## config.mk

```make
export PLATFORM = ihp-sg13g2
export DESIGN_NAME = keypad_scanner_flat
export DESIGN_NICKNAME = d
export VERILOG_FILES = /design/src/rtl/keypad_pkg.sv /design/src/rtl/keypad_scanner_if.sv /design/src/rtl/keypad_keymap.sv /design/src/rtl/keypad_scanner.sv /design/src/flat_wrapper.sv
export SDC_FILE = /design/constraint.sdc
export NUM_CORES = 1
export LEC_CHECK = 0
export BUFFER_PORTS_ARGS = -buffer_cell sg13g2_buf_2
export CAP_MARGIN = 10
export CORE_MARGIN = 20
export CORE_UTILIZATION = 30
export CTS_CLUSTER_DIAMETER = 50
export DETAILED_ROUTE_END_ITERATION = 16
export GPL_ROUTABILITY_DRIVEN = 1
export GPL_TIMING_DRIVEN = 0
export PLACE_DENSITY_LB_ADDON = 0.05
export SLEW_MARGIN = 20
export SYNTH_ARGS = -nofsm -noshare
export SYNTH_HDL_FRONTEND = slang
export SYNTH_SLANG_ARGS = --single-unit
```

## constraint.sdc

```tcl
create_clock -name clk -period 2 [get_ports clk]
set_clock_uncertainty 0.15 [all_clocks]
set_input_delay 0.1 -clock clk [delete_from_list [all_inputs] [get_ports clk]]
set_output_delay 0.1 -clock clk [all_outputs]
set_load 0.02 [all_outputs]
```

## src/rtl/keypad_pkg.sv

```systemverilog
// rtl/keypad_pkg.sv - shared types and constants for the keypad scanner
package keypad_pkg;

    typedef enum logic [1:0] {
        ST_IDLE = 2'd0,
        ST_DEB  = 2'd1,
        ST_HELD = 2'd2,
        ST_REL  = 2'd3
    } state_t;

    typedef enum logic [1:0] {
        FR_NONE   = 2'd0,
        FR_SINGLE = 2'd1,
        FR_MULTI  = 2'd2
    } frame_t;

    localparam logic [4:0] NUM_NONE = 5'd20;

    localparam int KEY_ZERO  = 9;
    localparam int KEY_START = 10;
    localparam int KEY_CLEAR = 11;
    localparam int KEY_ENTER = 12;

endpackage

```

## src/rtl/keypad_scanner_if.sv

```systemverilog
// rtl/keypad_scanner_if.sv - key event bundle from the scanner to the dial/charge logic
interface keypad_scanner_if #(
    parameter int CW = 4
) ();
    logic          key_valid;
    logic [CW-1:0] key_code;
    logic          key_held;
    logic [4:0]    num;
    logic          start;
    logic          clear;
    logic          enter;

    modport master (output key_valid, key_code, key_held, num, start, clear, enter);
    modport slave  (input  key_valid, key_code, key_held, num, start, clear, enter);
endinterface

```

## src/rtl/keypad_keymap.sv

```systemverilog
// rtl/keypad_keymap.sv - combinational key code to panel function decode
module keypad_keymap
    import keypad_pkg::*;
#(
    parameter int ROWS = 4,
    parameter int COLS = 4,
    parameter int CW   = 4
) (
    input  logic [CW-1:0] code,
    output logic [4:0]    num,
    output logic          start,
    output logic          clear,
    output logic          enter
);

    generate
        if (ROWS == 4 && COLS == 4) begin : g_map
            always_comb begin
                num   = NUM_NONE;
                start = 1'b0;
                clear = 1'b0;
                enter = 1'b0;
                if (code <= CW'(8)) begin
                    num = 5'(code) + 5'd1;
                end else if (code == CW'(KEY_ZERO)) begin
                    num = 5'd0;
                end
                start = (code == CW'(KEY_START));
                clear = (code == CW'(KEY_CLEAR));
                enter = (code == CW'(KEY_ENTER));
            end
        end else begin : g_none
            // Non-standard pad sizes have no panel meaning.
            logic unused_code;
            assign unused_code = ^code;
            assign num   = NUM_NONE;
            assign start = 1'b0;
            assign clear = 1'b0;
            assign enter = 1'b0;
        end
    endgenerate

endmodule

```

## src/rtl/keypad_scanner.sv

```systemverilog
// rtl/keypad_scanner.sv - row-scanning matrix keypad scanner with frame debounce and auto-repeat
module keypad_scanner
    import keypad_pkg::*;
#(
    parameter int ROWS       = 4,
    parameter int COLS       = 4,
    parameter int SCAN_DIV   = 1000,
    parameter int DEBOUNCE   = 4,
    parameter int REPEAT_EN  = 0,
    parameter int REPEAT_DLY = 50,
    parameter int REPEAT_PER = 10
) (
    input  logic            clk,
    input  logic            rst_n,
    output logic [ROWS-1:0] row_o,
    input  logic [COLS-1:0] col_i,
    keypad_scanner_if.master ev
);

    localparam int CW = $clog2(ROWS * COLS);
    localparam int RW = $clog2(ROWS);
    localparam int DW = $clog2(SCAN_DIV);
    localparam int PW = 16;

    localparam logic [1:0] S_IDLE = ST_IDLE;
    localparam logic [1:0] S_DEB  = ST_DEB;
    localparam logic [1:0] S_HELD = ST_HELD;
    localparam logic [1:0] S_REL  = ST_REL;

    logic [COLS-1:0] col_s1, col_s2;
    logic [DW-1:0]   div_cnt;
    logic [RW-1:0]   row_idx;
    logic            sample, frame_end;

    logic [1:0]      row_hits, acc_hits;
    logic [CW-1:0]   row_col, row_code, acc_code, fr_code;
    logic [2:0]      tot_hits;
    frame_t          fr;

    logic [1:0]      state;
    logic [3:0]      cnt, cnt_inc;
    logic [CW-1:0]   cand;
    logic [PW-1:0]   rep_cnt, rep_target;
    logic            rep_first, rep_due, rep_fire, accept, ev_fire;
    logic [CW-1:0]   ev_code;

    logic            key_valid_q, key_held_q, start_q, clear_q, enter_q;
    logic [CW-1:0]   key_code_q;
    logic [4:0]      num_q, map_num;
    logic            map_start, map_clear, map_enter;

    always_ff @(posedge clk or negedge rst_n) begin
        if (!rst_n) begin
            col_s1 <= '1;
            col_s2 <= '1;
        end else begin
            col_s1 <= col_i;
            col_s2 <= col_s1;
        end
    end

    assign sample    = (div_cnt == DW'(SCAN_DIV - 1));
    assign frame_end = sample && (row_idx == RW'(ROWS - 1));

    always_ff @(posedge clk or negedge rst_n) begin
        if (!rst_n) begin
            div_cnt <= '0;
            row_idx <= '0;
        end else if (sample) begin
            div_cnt <= '0;
            row_idx <= frame_end ? '0 : row_idx + 1'b1;
        end else begin
            div_cnt <= div_cnt + 1'b1;
        end
    end

    always_comb begin
        row_o          = '1;
        row_o[row_idx] = 1'b0;
    end

    // Hits saturate at two: beyond that only "more than one" matters.
    always_comb begin
        row_hits = 2'd0;
        row_col  = '0;
        for (int c = COLS - 1; c >= 0; c--) begin
            if (!col_s2[c]) begin
                row_col = CW'(c);
                if (row_hits != 2'd2) row_hits = row_hits + 2'd1;
            end
        end
    end

    assign row_code = CW'(row_idx) * CW'(COLS) + row_col;
    assign tot_hits = {1'b0, acc_hits} + {1'b0, row_hits};
    assign fr_code  = (acc_hits != 2'd0) ? acc_code : row_code;

    always_comb begin
        fr = FR_MULTI;
        if (tot_hits == 3'd0)      fr = FR_NONE;
        else if (tot_hits == 3'd1) fr = FR_SINGLE;
    end

    always_ff @(posedge clk or negedge rst_n) begin
        if (!rst_n) begin
            acc_hits <= 2'd0;
            acc_code <= '0;
        end else if (sample) begin
            if (frame_end) begin
                acc_hits <= 2'd0;
                acc_code <= '0;
            end else begin
                acc_hits <= (tot_hits >= 3'd2) ? 2'd2 : tot_hits[1:0];
                acc_code <= fr_code;
            end
        end
    end

    assign cnt_inc    = cnt + 4'd1;
    assign accept     = frame_end && (fr == FR_SINGLE) &&
                        (((state == S_IDLE) && (DEBOUNCE == 1)) ||
                         ((state == S_DEB) && (fr_code == cand) && (cnt_inc == 4'(DEBOUNCE))));
    assign rep_target = rep_first ? PW'(REPEAT_PER) : PW'(REPEAT_DLY);
    // A chord still advances the repeat schedule but never emits.
    assign rep_due    = (REPEAT_EN != 0) && frame_end && (state == S_HELD) &&
                        (fr != FR_NONE) && (rep_cnt + PW'(1) == rep_target);
    assign rep_fire   = rep_due && (fr == FR_SINGLE);
    assign ev_fire    = accept || rep_fire;
    assign ev_code    = accept ? fr_code : key_code_q;

    keypad_keymap #(.ROWS(ROWS), .COLS(COLS), .CW(CW)) u_keymap (
        .code  (ev_code),
        .num   (map_num),
        .start (map_start),
        .clear (map_clear),
        .enter (map_enter)
    );

    always_ff @(posedge clk or negedge rst_n) begin
        if (!rst_n) begin
            state       <= S_IDLE;
            cnt         <= 4'd0;
            cand        <= '0;
            rep_cnt     <= '0;
            rep_first   <= 1'b0;
            key_valid_q <= 1'b0;
            key_code_q  <= '0;
            key_held_q  <= 1'b0;
            num_q       <= NUM_NONE;
            start_q     <= 1'b0;
            clear_q     <= 1'b0;
            enter_q     <= 1'b0;
        end else begin
            key_valid_q <= ev_fire;
            num_q       <= ev_fire ? map_num : NUM_NONE;
            start_q     <= ev_fire && map_start;
            clear_q     <= ev_fire && map_clear;
            enter_q     <= ev_fire && map_enter;
            if (accept) key_code_q <= fr_code;

            if (frame_end) begin
                case (state)
                    S_IDLE: begin
                        if (fr == FR_SINGLE) begin
                            cand <= fr_code;
                            if (accept) begin
                                state      <= S_HELD;
                                key_held_q <= 1'b1;
                                cnt        <= 4'd0;
                            end else begin
                                state <= S_DEB;
                                cnt   <= 4'd1;
                            end
                        end
                    end
                    S_DEB: begin
                        if (accept) begin
                            state      <= S_HELD;
                            key_held_q <= 1'b1;
                            cnt        <= 4'd0;
                            rep_cnt    <= '0;
                            rep_first  <= 1'b0;
                        end else if (fr == FR_SINGLE && fr_code == cand) begin
                            cnt <= cnt_inc;
                        end else begin
                            state <= S_IDLE;
                            cnt   <= 4'd0;
                        end
                    end
                    S_HELD: begin
                        if (fr == FR_NONE) begin
                            rep_cnt   <= '0;
                            rep_first <= 1'b0;
                            if (DEBOUNCE == 1) begin
                                state      <= S_IDLE;
                                key_held_q <= 1'b0;
                            end else begin
                                state <= S_REL;
                                cnt   <= 4'd1;
                            end
                        end else if (rep_due) begin
                            rep_cnt   <= '0;
                            rep_first <= 1'b1;
                        end else begin
                            rep_cnt <= rep_cnt + PW'(1);
                        end
                    end
                    default: begin
                        if (fr != FR_NONE) begin
                            state <= S_HELD;
                            cnt   <= 4'd0;
                        end else if (cnt_inc == 4'(DEBOUNCE)) begin
                            state      <= S_IDLE;
                            key_held_q <= 1'b0;
                            cnt        <= 4'd0;
                        end else begin
                            cnt <= cnt_inc;
                        end
                    end
                endcase
            end
        end
    end

    assign ev.key_valid = key_valid_q;
    assign ev.key_code  = key_code_q;
    assign ev.key_held  = key_held_q;
    assign ev.num       = num_q;
    assign ev.start     = start_q;
    assign ev.clear     = clear_q;
    assign ev.enter     = enter_q;

endmodule

```

## src/flat_wrapper.sv

```systemverilog
// flat-port wrapper written by rule: the top's interface ports become plain ports
module keypad_scanner_flat import keypad_pkg::*;
#(
    parameter int ROWS       = 4,
    parameter int COLS       = 4,
    parameter int SCAN_DIV   = 1000,
    parameter int DEBOUNCE   = 4,
    parameter int REPEAT_EN  = 0,
    parameter int REPEAT_DLY = 50,
    parameter int REPEAT_PER = 10
)
  (clk, rst_n, row_o, col_i, ev_key_valid, ev_key_code, ev_key_held, ev_num, ev_start, ev_clear, ev_enter);
  keypad_scanner_if #(.CW(4)) ev_i ();
  input  logic clk;
  input  logic rst_n;
  output logic [ROWS-1:0] row_o;
  input  logic [COLS-1:0] col_i;
  output wire logic [$bits(ev_i.key_valid)-1:0] ev_key_valid;
  output wire logic [$bits(ev_i.key_code)-1:0] ev_key_code;
  output wire logic [$bits(ev_i.key_held)-1:0] ev_key_held;
  output wire logic [$bits(ev_i.num)-1:0] ev_num;
  output wire logic [$bits(ev_i.start)-1:0] ev_start;
  output wire logic [$bits(ev_i.clear)-1:0] ev_clear;
  output wire logic [$bits(ev_i.enter)-1:0] ev_enter;
  assign ev_key_valid = ev_i.key_valid;
  assign ev_key_code = ev_i.key_code;
  assign ev_key_held = ev_i.key_held;
  assign ev_num = ev_i.num;
  assign ev_start = ev_i.start;
  assign ev_clear = ev_i.clear;
  assign ev_enter = ev_i.enter;
  keypad_scanner #(.ROWS(ROWS), .COLS(COLS), .SCAN_DIV(SCAN_DIV), .DEBOUNCE(DEBOUNCE), .REPEAT_EN(REPEAT_EN), .REPEAT_DLY(REPEAT_DLY), .REPEAT_PER(REPEAT_PER)) u_core (.clk(clk), .rst_n(rst_n), .row_o(row_o), .col_i(col_i), .ev(ev_i));
endmodule
```

==> impl_metrics.ini, run 1 <==
[global_routing]
grt_start_max_net_pins = 9
grt_overflow = 0
grt_pass1_wl_um = 13050
grt_pass1_vias = 1968
antenna_found_initial = 0
grt_usage_pct = 4.439

[setup_path]
worstReg2RegEnd = u_core.ev.num[2]
r2r_cells = 13
reg2reg_slack_ns = 0.13
r2r-start = u_core.acc_hits[1]
critPathLaunchType = flop
cp-end-kind = flop
path_class = flop to flop
required_ns = 1.96
path_max_fanout = 8
worstPathArrival_ns = 1.83

[route]
metal4_wirelength_um = 50
wl_per_cell_um = 24.07
routed_wirelength_um = 8303
dr_total_vias = 1934
post-route-drc-count = 0
drt_first_pass_iters = 4
drt-metal2-wl_um = 4692
metal3_length_um = 3559
avgViaCountPerCell = 5.606
ant_nets = 0
drt_iter0_markers = 61

[sta]
fin_crit_sh_pct = 93.67
drv_slew = 0
rsz0062_at_grt = false
setup_viol = 0
whs_ns = 0.04016
hold_viol_final = 0
relSlewSlack_pct = 86.31
finalWorstPathRequiredPeriod_ns = 1.873
drv_fanout = 0
tightest_slew_ns = 0.3433
max_freq_ghz = 0.5338

[placement]
port-buffer-count = 23
placedCellCount = 307
hpwl_um = 6066
gp_congestion = 0.4692

[cells_and_area]
final_cell_mix = 50 x dfrbpq_1, 30 x inv_1, 29 x buf_1
final_common_cell = dfrbpq_1
drive_gt1_share_pct = 18.26
antenna_cells = 0
stdcell_count = 345
nets = 347
fillers = 938
syn2layout_area_growth_pct = 18.28

[die]
die_y_um = 163.2
core_um2 = 14400
die_w_um = 163.2
ioPinCount = 24
rows = 31
start_util_pct = 31.64
dieArea_um2 = 26650
nWellTaps = 0

[synth]
ys_types = 32
synthFlopType = dfrbpq_1
avgSynthCellArea_um2 = 17.00
synth_area_leaders = dfrbpq_1 54%, o21ai_1 5.0%, xnor2_1 3.8%
synth_nets = 274
netlist_instances = 268
yosysTopAreaCell = dfrbpq_1
synth-seq-cells = 50
syn-cell-area_um2 = 4556
yosysWarnings = 1
yosysSeqAreaShare_pct = 53.76
yosysTopAreaCellShare_pct = 53.76

[power_and_ir_drop]
power_frac_comb_pct = 3.3
pwr-share-seq_pct = 74.4
swShare_pct = 14.74
power_density_nw_per_um2 = 335.3
vdd_drop_max_v = 0.003037
p_total_w = 0.001807
p_leak_nw = 584.1
switchingPower_w = 0.0002663
power.share.clock_pct = 22.3
intPower_w = 0.001540

[clock_network]
clk_pin_slew_worst_paths_ns = 0.05
clk_latency_ns = 0.24
cts_root_buf = buf_4
cts_tree = built
numCtsBuffers = 9
cts_buffer_depth = 2
htreeDepth = 3
numClockSinks = 50

[outcome]
status = complete, no violations

[flow_run]
drv_cap = 0

[min_path]
hp-class = input pin to asynchronous set/reset pin
layer usage:
metal	global-route usage, %	vias to the layer above	share of wire [%]
Metal4	0	0	0.60
Metal2	11.22	825	57
Metal3	7.029	13	43
Metal1	-	1096	-
Metal5	0	-	0
area by class of cell:
type / instances / area, um^2 / share of cell area, %
buffer: 10 / 161.5 / 2.997
clock buffer: 9 / 130.6 / 2.424
clock inverter: 6 / 32.66 / 0.6061
inverter: 26 / 145.2 / 2.694
multi-input combinational: 182 / 1882 / 34.92
sequential: 50 / 2449 / 45.45
timing repair buffer: 62 / 587.9 / 10.91
how the worst max path moves through the flow:
| stage | from | end | depth (start not counted) |
|---|---|---|---|
| detailed placement | u_core.acc_hits[1] | u_core.ev.num[2] | 13 |
| global placement | u_core.acc_hits[1] | u_core.cnt[1] | 10 |
| global route | u_core.div_cnt[7] | u_core.ev.num[2] | 9 |
| floorplan | u_core.acc_hits[1] | u_core.ev.num[2] | 11 |
| CTS | u_core.row_idx[0] | u_core.ev.num[3] | 11 |
| finish | u_core.acc_hits[1] | u_core.ev.num[2] | 13 |
state kept, by name, indices dropped and copies added (netlist names):
register and count:
u_core.acc_code 4, u_core.acc_hits 2, u_core.cand 4, u_core.cnt 4
u_core.col_s1 4, u_core.col_s2 4, u_core.div_cnt 10, u_core.ev.clear 1
u_core.ev.enter 1, u_core.ev.key_code 4, u_core.ev.key_held 1, u_core.ev.key_valid 1
u_core.ev.num 5, u_core.ev.start 1, u_core.row_idx 2, u_core.state 2
per-stage QoR:
| stage | area (um^2) | utilization (%) | TNS (ns) | worst slack (ns) |
|---|---|---|---|---|
| 2_1_floorplan | 4556 | - | 0 | 0.3044 |
| 3_3_place_gp | 4765 | 33.09 | -0.02371 | -0.009834 |
| 3_5_place_dp | 4881 | 33.90 | -1.953 | -0.3252 |
| 4_1_cts | 5193 | 36.06 | 0 | 0.001879 |
| 5_1_grt | 5389 | 37.42 | 0 | 0.002512 |
| 6_report | 5389 | 37.42 | 0 | 0.1266 |
synthesized netlist by cell type (2+ instances only):
master,n
dfrbpq_1,50
a22oi_1,3
inv_1,24
buf_4,3
xor2_1,4
nor2b_1,10
and2_1,8
inv_2,2
buf_8,3
nand2_1,14
xnor2_1,12
buf_1,2
o21ai_1,25
or2_1,9
a21o_1,6
nor2_1,20
nor4_1,10
mux2_1,3
buf_2,2
nand4_1,4
nand3_1,11
a21oi_1,12
nand2b_1,6
nor3_1,16
nor4_2,2
logic make-up after synthesis:
group                     synth area share (%)
AOI/OAI and AO/OA                        10.07
xor gates and xnor gates                 5.098
buffers and inverters                    6.412
DFF                                      53.76
muxes                                    1.633
and+or+nand+nor                          23.02
timing repair:
action                                 in CTS  in global routing
pin swaps                                   3                 16
hold buffers                                4                  0
setup buffers                               3                 16
gates resized for setup                    10                 13
endpoints found under the hold margin       4                  0
setup endpoints to repair                  18                 10
power groups by stage:
| stage | Sequential, W | Combinational [W] | Clock, W |
|---|---|---|---|
| floorplan | 0.00136 | 0.0000230 | 0 |
| global placement | 0.00136 | 0.0000453 | 0 |
| detailed placement | 0.00136 | 0.0000504 | 0 |
| CTS | 0.00134 | 0.0000571 | 0.000426 |
| global route | 0.00134 | 0.0000666 | 0.000462 |
| finish | 0.00134 | 0.0000597 | 0.000403 |
critical path, cell delays in order (launching register included):
cell and delay (ns):
dfrbpq_1 0.19, buf_8 0.08, buf_8 0.08, or2_1 0.12, buf_8 0.09, a22oi_1 0.15
xnor2_1 0.13, nor4_2 0.16, nand3_1 0.10, buf_4 0.10, buf_8 0.08, mux2_2 0.15
xor2_1 0.11, a21oi_1 0.07
Note: power is estimated with default switching activity, not from simulation.
==> inputs of run 2 (changes only) <==
--- a/config.mk
+++ b/config.mk
@@ -5,6 +5,7 @@
 export SDC_FILE = /design/constraint.sdc
 export NUM_CORES = 1
 export LEC_CHECK = 0
+export ABC_AREA = 1
 export BUFFER_PORTS_ARGS = -buffer_cell sg13g2_buf_2
 export CAP_MARGIN = 10
 export CORE_MARGIN = 20
==> impl_metrics.ini, run 2 <==
[outcome]
status = complete, no violations

[synth]
yosysTopAreaCellShare_pct = 54.24
synth-seq-cells = 50
synthTopCellsByCount = 63 x nand2_1, 50 x dfrbpq_1, 45 x inv_1, 27 x nor2_1
yosysTopAreaCell = dfrbpq_1
netlist_instances = 298
ys_types = 25
yosysSeqAreaShare_pct = 54.24
yosysWarnings = 1
syn-cell-area_um2 = 4516
yosysMostFrequentCell = nand2_1
synth_nets = 304
avgSynthCellArea_um2 = 15.15
synth_area_leaders = dfrbpq_1 54%, nand2_1 10%, inv_1 5.4%
synthFlopType = dfrbpq_1

[setup_path]
critPathLaunch = u_core.acc_hits[0]
worstPathArrival_ns = 1.74
path_class = flop to flop
slowest_delay_ns = 0.28
cp_top_family = simple AND/OR/NAND/NOR gates
critPathLaunchType = flop
r2r-start = u_core.acc_hits[0]
required_ns = 1.97
path_cells = inv_4 -> nand2_2 -> nor2_2 -> nor2_2 -> nor2_1 -> nor2_1 -> nand2_2 -> nor2_2 -> nand3_1 -> buf_4 -> nand2_1 -> nand2_2 -> nor2_2 -> nand2_2 -> a21oi_2
cp-end-kind = flop
crit_slowest_cell = dfrbpq_1
worst-path-buf-inv = 2
path_max_fanout = 6

[min_path]
hold_start = u_core.col_s1[1]
hp-class = flop to flop

[cells_and_area]
final_common_cell = nand2_1
antenna_cells = 0
nets = 357
syn2layout_area_growth_pct = 12.62
drive_gt1_share_pct = 21.13
fillers = 977
final_core_util_pct = 35.46
final_cell_mix = 63 x nand2_1, 51 x inv_1, 50 x dfrbpq_1
top_register = u_core.div_cnt
largest_reg_flops = 10

[power_and_ir_drop]
power_density_nw_per_um2 = 355.6
vdd_drop_max_v = 0.007827
p_leak_nw = 590.0

[clock_network]
htreeDepth = 3
numCtsBuffers = 9
cts_resized = 0
numClockSinks = 50
cts_buffer_depth = 2
cts_root_buf = buf_4
cts_tree = built
clk_pin_slew_worst_paths_ns = 0.05
clk_latency_ns = 0.24

[die]
core_um2 = 14340
die_w_um = 162.7
start_util_pct = 31.49
nWellTaps = 0
die_y_um = 162.7
rows = 31
ioPinCount = 24
dieArea_um2 = 26470

[flow_run]
drv_cap = 0

[route]
avgViaCountPerCell = 5.623
drt_first_pass_iters = 4
post-route-drc-count = 0
drt_iter0_markers = 68
wl_per_cell_um = 23.45
ant_nets = 0
routed_wirelength_um = 8326
dr_total_vias = 1996

[global_routing]
grt_pass1_wl_um = 13590
grt_start_max_net_pins = 9
use_metal4_pct = 0
metal2_usage_pct = 11.36
antenna_found_initial = 0
grt_overflow = 0
grt_usage_pct = 4.655
top_usage_layer = Metal2
grtUsagemetal3_pct = 7.684
grt_pass1_vias = 2141

[sta]
final.setup.tns_ns = 0
fin_crit_sh_pct = 88.70
finalWorstPathRequiredPeriod_ns = 1.774
tightest_slew_ns = 0.2447
hold_viol_final = 0
max_freq_ghz = 0.5637
drv_slew = 0
drv_fanout = 0
relSlewSlack_pct = 90.24
rsz0062_at_grt = false
setup_viol = 0

[placement]
hpwl_um = 6372
port-buffer-count = 23
gp_congestion = 0.4673
## run 2: cell families after synthesis
| group | Yosys count | synth area share, % |
|---|---|---|
| and+or+nand+nor | 165 | 31.54 |
| xor gates and xnor gates | 7 | 2.250 |
| buffers and inverters | 49 | 6.228 |
| AOI/OAI and AO/OA | 27 | 5.744 |
| DFF | 50 | 54.24 |
## run 2: per-stage QoR
stage	cell area (um^2)	hold WS [ns]	setup slack, ns	instances	power, W
after floorplan	4516	0.0008382	0.4889	298	0.001386
after global placement	4725	0.03614	0.1365	321	0.001409
after detailed placement	4797	0.03600	0.1456	331	0.001414
after CTS	5026	0.05309	0.1224	350	0.001834
after global routing	5086	0.05971	0.03669	355	0.001876
final	5086	0.04845	0.2259	355	0.001809
## run 2: path summary, 6_finish.rpt
check	end	slack, ns	cells past startpoint
setup / recovery	u_core.ev.num[3]	0.23	15
min in group asynchronous	u_core.ev.num[4]	0.18	3
max in group asynchronous	u_core.div_cnt[4]	1.15	4
hold / removal	u_core.col_s2[1]	0.05	0
hold reg to reg	u_core.col_s2[1]	0.05	0
setup reg to reg	u_core.ev.num[3]	0.23	15
## run 2: area by class of cell
class                           count  area [um^2]  share of cell area (%)
Buffer                              1        7.258                  0.1427
Clock buffer                        9        130.6                   2.569
Clock inverter                      6        32.66                  0.6422
Inverter                           48        274.0                   5.387
Multi-Input combinational cell    199         1785                   35.11
Sequential cell                    50         2449                   48.16
Timing Repair Buffer               42        406.4                   7.991
## run 2: what timing repair did
action                                 CTS  global route
setup buffers                            0             5
setup endpoints to repair                0             9
endpoints found under the hold margin    4             0
hold buffers                             4             0
## run 2: layer usage
layer,up-vias,wire length (um)
Metal2,889,4125
Metal1,1081,-
Metal4,6,220
Metal5,-,66
Metal3,20,3913
## run 2: where the power goes
| group | total (W) | internal [W] | switching, W |
|---|---|---|---|
| Combinational | 0.0000558 | 0.0000181 | 0.0000377 |
| Clock | 0.000411 | 0.000175 | 0.000235 |
| Sequential | 0.00134 | 0.00134 | 0.00000246 |
| Total | 0.00181 | 0.00153 | 0.000275 |
==> inputs of run 3 (changes only) <==
--- a/config.mk
+++ b/config.mk
@@ -6,12 +6,12 @@
 export NUM_CORES = 1
 export LEC_CHECK = 0
 export ABC_AREA = 1
-export BUFFER_PORTS_ARGS = -buffer_cell sg13g2_buf_2
 export CAP_MARGIN = 10
 export CORE_MARGIN = 20
 export CORE_UTILIZATION = 30
 export CTS_CLUSTER_DIAMETER = 50
 export DETAILED_ROUTE_END_ITERATION = 16
+export DONT_BUFFER_PORTS = 1
 export GPL_ROUTABILITY_DRIVEN = 1
 export GPL_TIMING_DRIVEN = 0
 export PLACE_DENSITY_LB_ADDON = 0.05
==> impl_metrics.ini, run 3 (synthesis gave the netlist of run 2 again) <==
[cells_and_area]
antenna_cells = 0
multiInputGateArea_um2 = 1785
fillers = 962
finish.instance_area_um2 = 4908
final_cell_mix = 63 x nand2_1, 51 x inv_1, 50 x dfrbpq_1
register_area_um2 = 2449
top_register = u_core.div_cnt
final_common_cell = nand2_1
nets = 339
drive_gt1_share_pct = 15.43
largest_reg_flops = 10
syn2layout_area_growth_pct = 8.678

[global_routing]
use_metal4_pct = 0
grt_overflow = 0
top_usage_layer = Metal2
grt_usage_pct = 4.327
metal2_usage_pct = 9.919
grt_start_max_net_pins = 51
grtUsagemetal3_pct = 7.631
antenna_found_initial = 0
grt_pass1_wl_um = 12580
grt_pass1_vias = 1989

[die]
start_util_pct = 31.49
ioPinCount = 24
dieArea_um2 = 26470
die_y_um = 162.7
core_um2 = 14340
rows = 31
nWellTaps = 0
die_w_um = 162.7

[clock_network]
htreeDepth = 3
clk_latency_ns = 0.24
cts_root_buf = buf_4
cts_buffer_depth = 2
numClockSinks = 50
clk_pin_slew_worst_paths_ns = 0.05
numCtsBuffers = 9
cts_tree = built

[setup_path]
path_max_fanout = 6
path_class = flop to flop
required_ns = 1.98
cp-end-kind = flop
worstPathArrival_ns = 1.80
critPathLaunchType = flop

[sta]
hold_viol_final = 0
setup_viol = 0
finalWorstPathRequiredPeriod_ns = 1.819
final.setup.tns_ns = 0
tightest_slew_ns = 0.2455
whs_ns = 0.04924
fin_crit_sh_pct = 90.97
worst_slack_ns = 0.1806
max_freq_ghz = 0.5496
rsz0062_at_grt = false
drv_slew = 0
drv_fanout = 0
relSlewSlack_pct = 90.21

[placement]
pre_cts_ws_ns = 0.1343
place_area_um2 = 4523
hpwl_um = 5682
gp_congestion = 0.4674
port-buffer-count = 0

[route]
avgViaCountPerCell = 5.685
metal3_length_um = 3940
drt-metal2-wl_um = 4194
drt_iter0_markers = 85
post-route-drc-count = 0
ant_nets = 0
wl_per_cell_um = 24.21
routed_wirelength_um = 8160
metal4_wirelength_um = 25
drt_first_pass_iters = 4
dr_total_vias = 1916

[power_and_ir_drop]
pwr-share-seq_pct = 74.1
power_density_nw_per_um2 = 369.1
intPower_w = 0.001532
swShare_pct = 15.42
switchingPower_w = 0.0002794
power.share.clock_pct = 22.9
power_frac_comb_pct = 3.0
vdd_drop_max_v = 0.005457
p_leak_nw = 601.0
p_total_w = 0.001812

[min_path]
hp-class = flop to flop

[outcome]
status = complete, no violations

[flow_run]
drv_cap = 0
==> run 3: power groups by stage <==
stage | clock network (W) | registers, W | logic, W
after floorplan | 0 | 0.00136 | 0.0000238
after global placement | 0 | 0.00136 | 0.0000305
after detailed placement | 0 | 0.00136 | 0.0000304
after CTS | 0.000434 | 0.00134 | 0.0000500
after global routing | 0.000471 | 0.00134 | 0.0000613
final | 0.000415 | 0.00134 | 0.0000541
==> run 3: worst paths after layout <==
check                              startpoint               end  slack, ns  cells past startpoint
max reg2reg                u_core.acc_hits[0]  u_core.ev.num[2]       0.18                     17
max in group asynchronous               rst_n   u_core.ev.enter       0.80                      4
max                        u_core.acc_hits[0]  u_core.ev.num[2]       0.18                     17
min in group asynchronous               rst_n  u_core.col_s2[2]       0.51                      3
min reg2reg                  u_core.col_s1[0]  u_core.col_s2[0]       0.05                      0
min                          u_core.col_s1[0]  u_core.col_s2[0]       0.05                      0
==> run 3: critical path, cell delays in order (launching register included) <==
cell      delay (ns)
dfrbpq_1        0.28
inv_4           0.06
nand2_2         0.08
nor2_2          0.05
nor2_2          0.09
nor2_1          0.05
nor2_1          0.08
nand2_2         0.07
nor2_2          0.10
nand2_2         0.06
nor2_2          0.11
buf_1           0.12
nand2_2         0.06
nand2_2         0.07
nand2_1         0.07
nand2b_2        0.03
nor2b_1         0.12
nor2b_2         0.04
==> run 3: repair_timing <==
action                     in CTS  in global routing
hold buffers                    5                  0
hold endpoints to repair       54                  0
setup buffers                   0                  9
setup endpoints to repair       0                  8
gates resized for setup         0                  0
==> run 3: stage by stage <==
step	utilization, %	cells
floorplan	-	298
global placement	31.49	298
detailed placement	31.54	299
CTS	33.24	319
global route	34.22	337
finish	34.22	337
==> run 3: final cells by class <==
type	instances	area share, %
clock inverters	6	0.6654
plain buffers	1	0.1479
flip-flops and latches	50	49.91
clock buffers	9	2.662
repair buffers	24	4.658
multi-input cells	199	36.38
inverters	48	5.582
==> run 3: metal layers <==
metal,vias to the layer above,part of all wire (%)
Metal5,-,0
Metal4,0,0.31
Metal3,10,48
Metal2,854,51
Metal1,1052,-
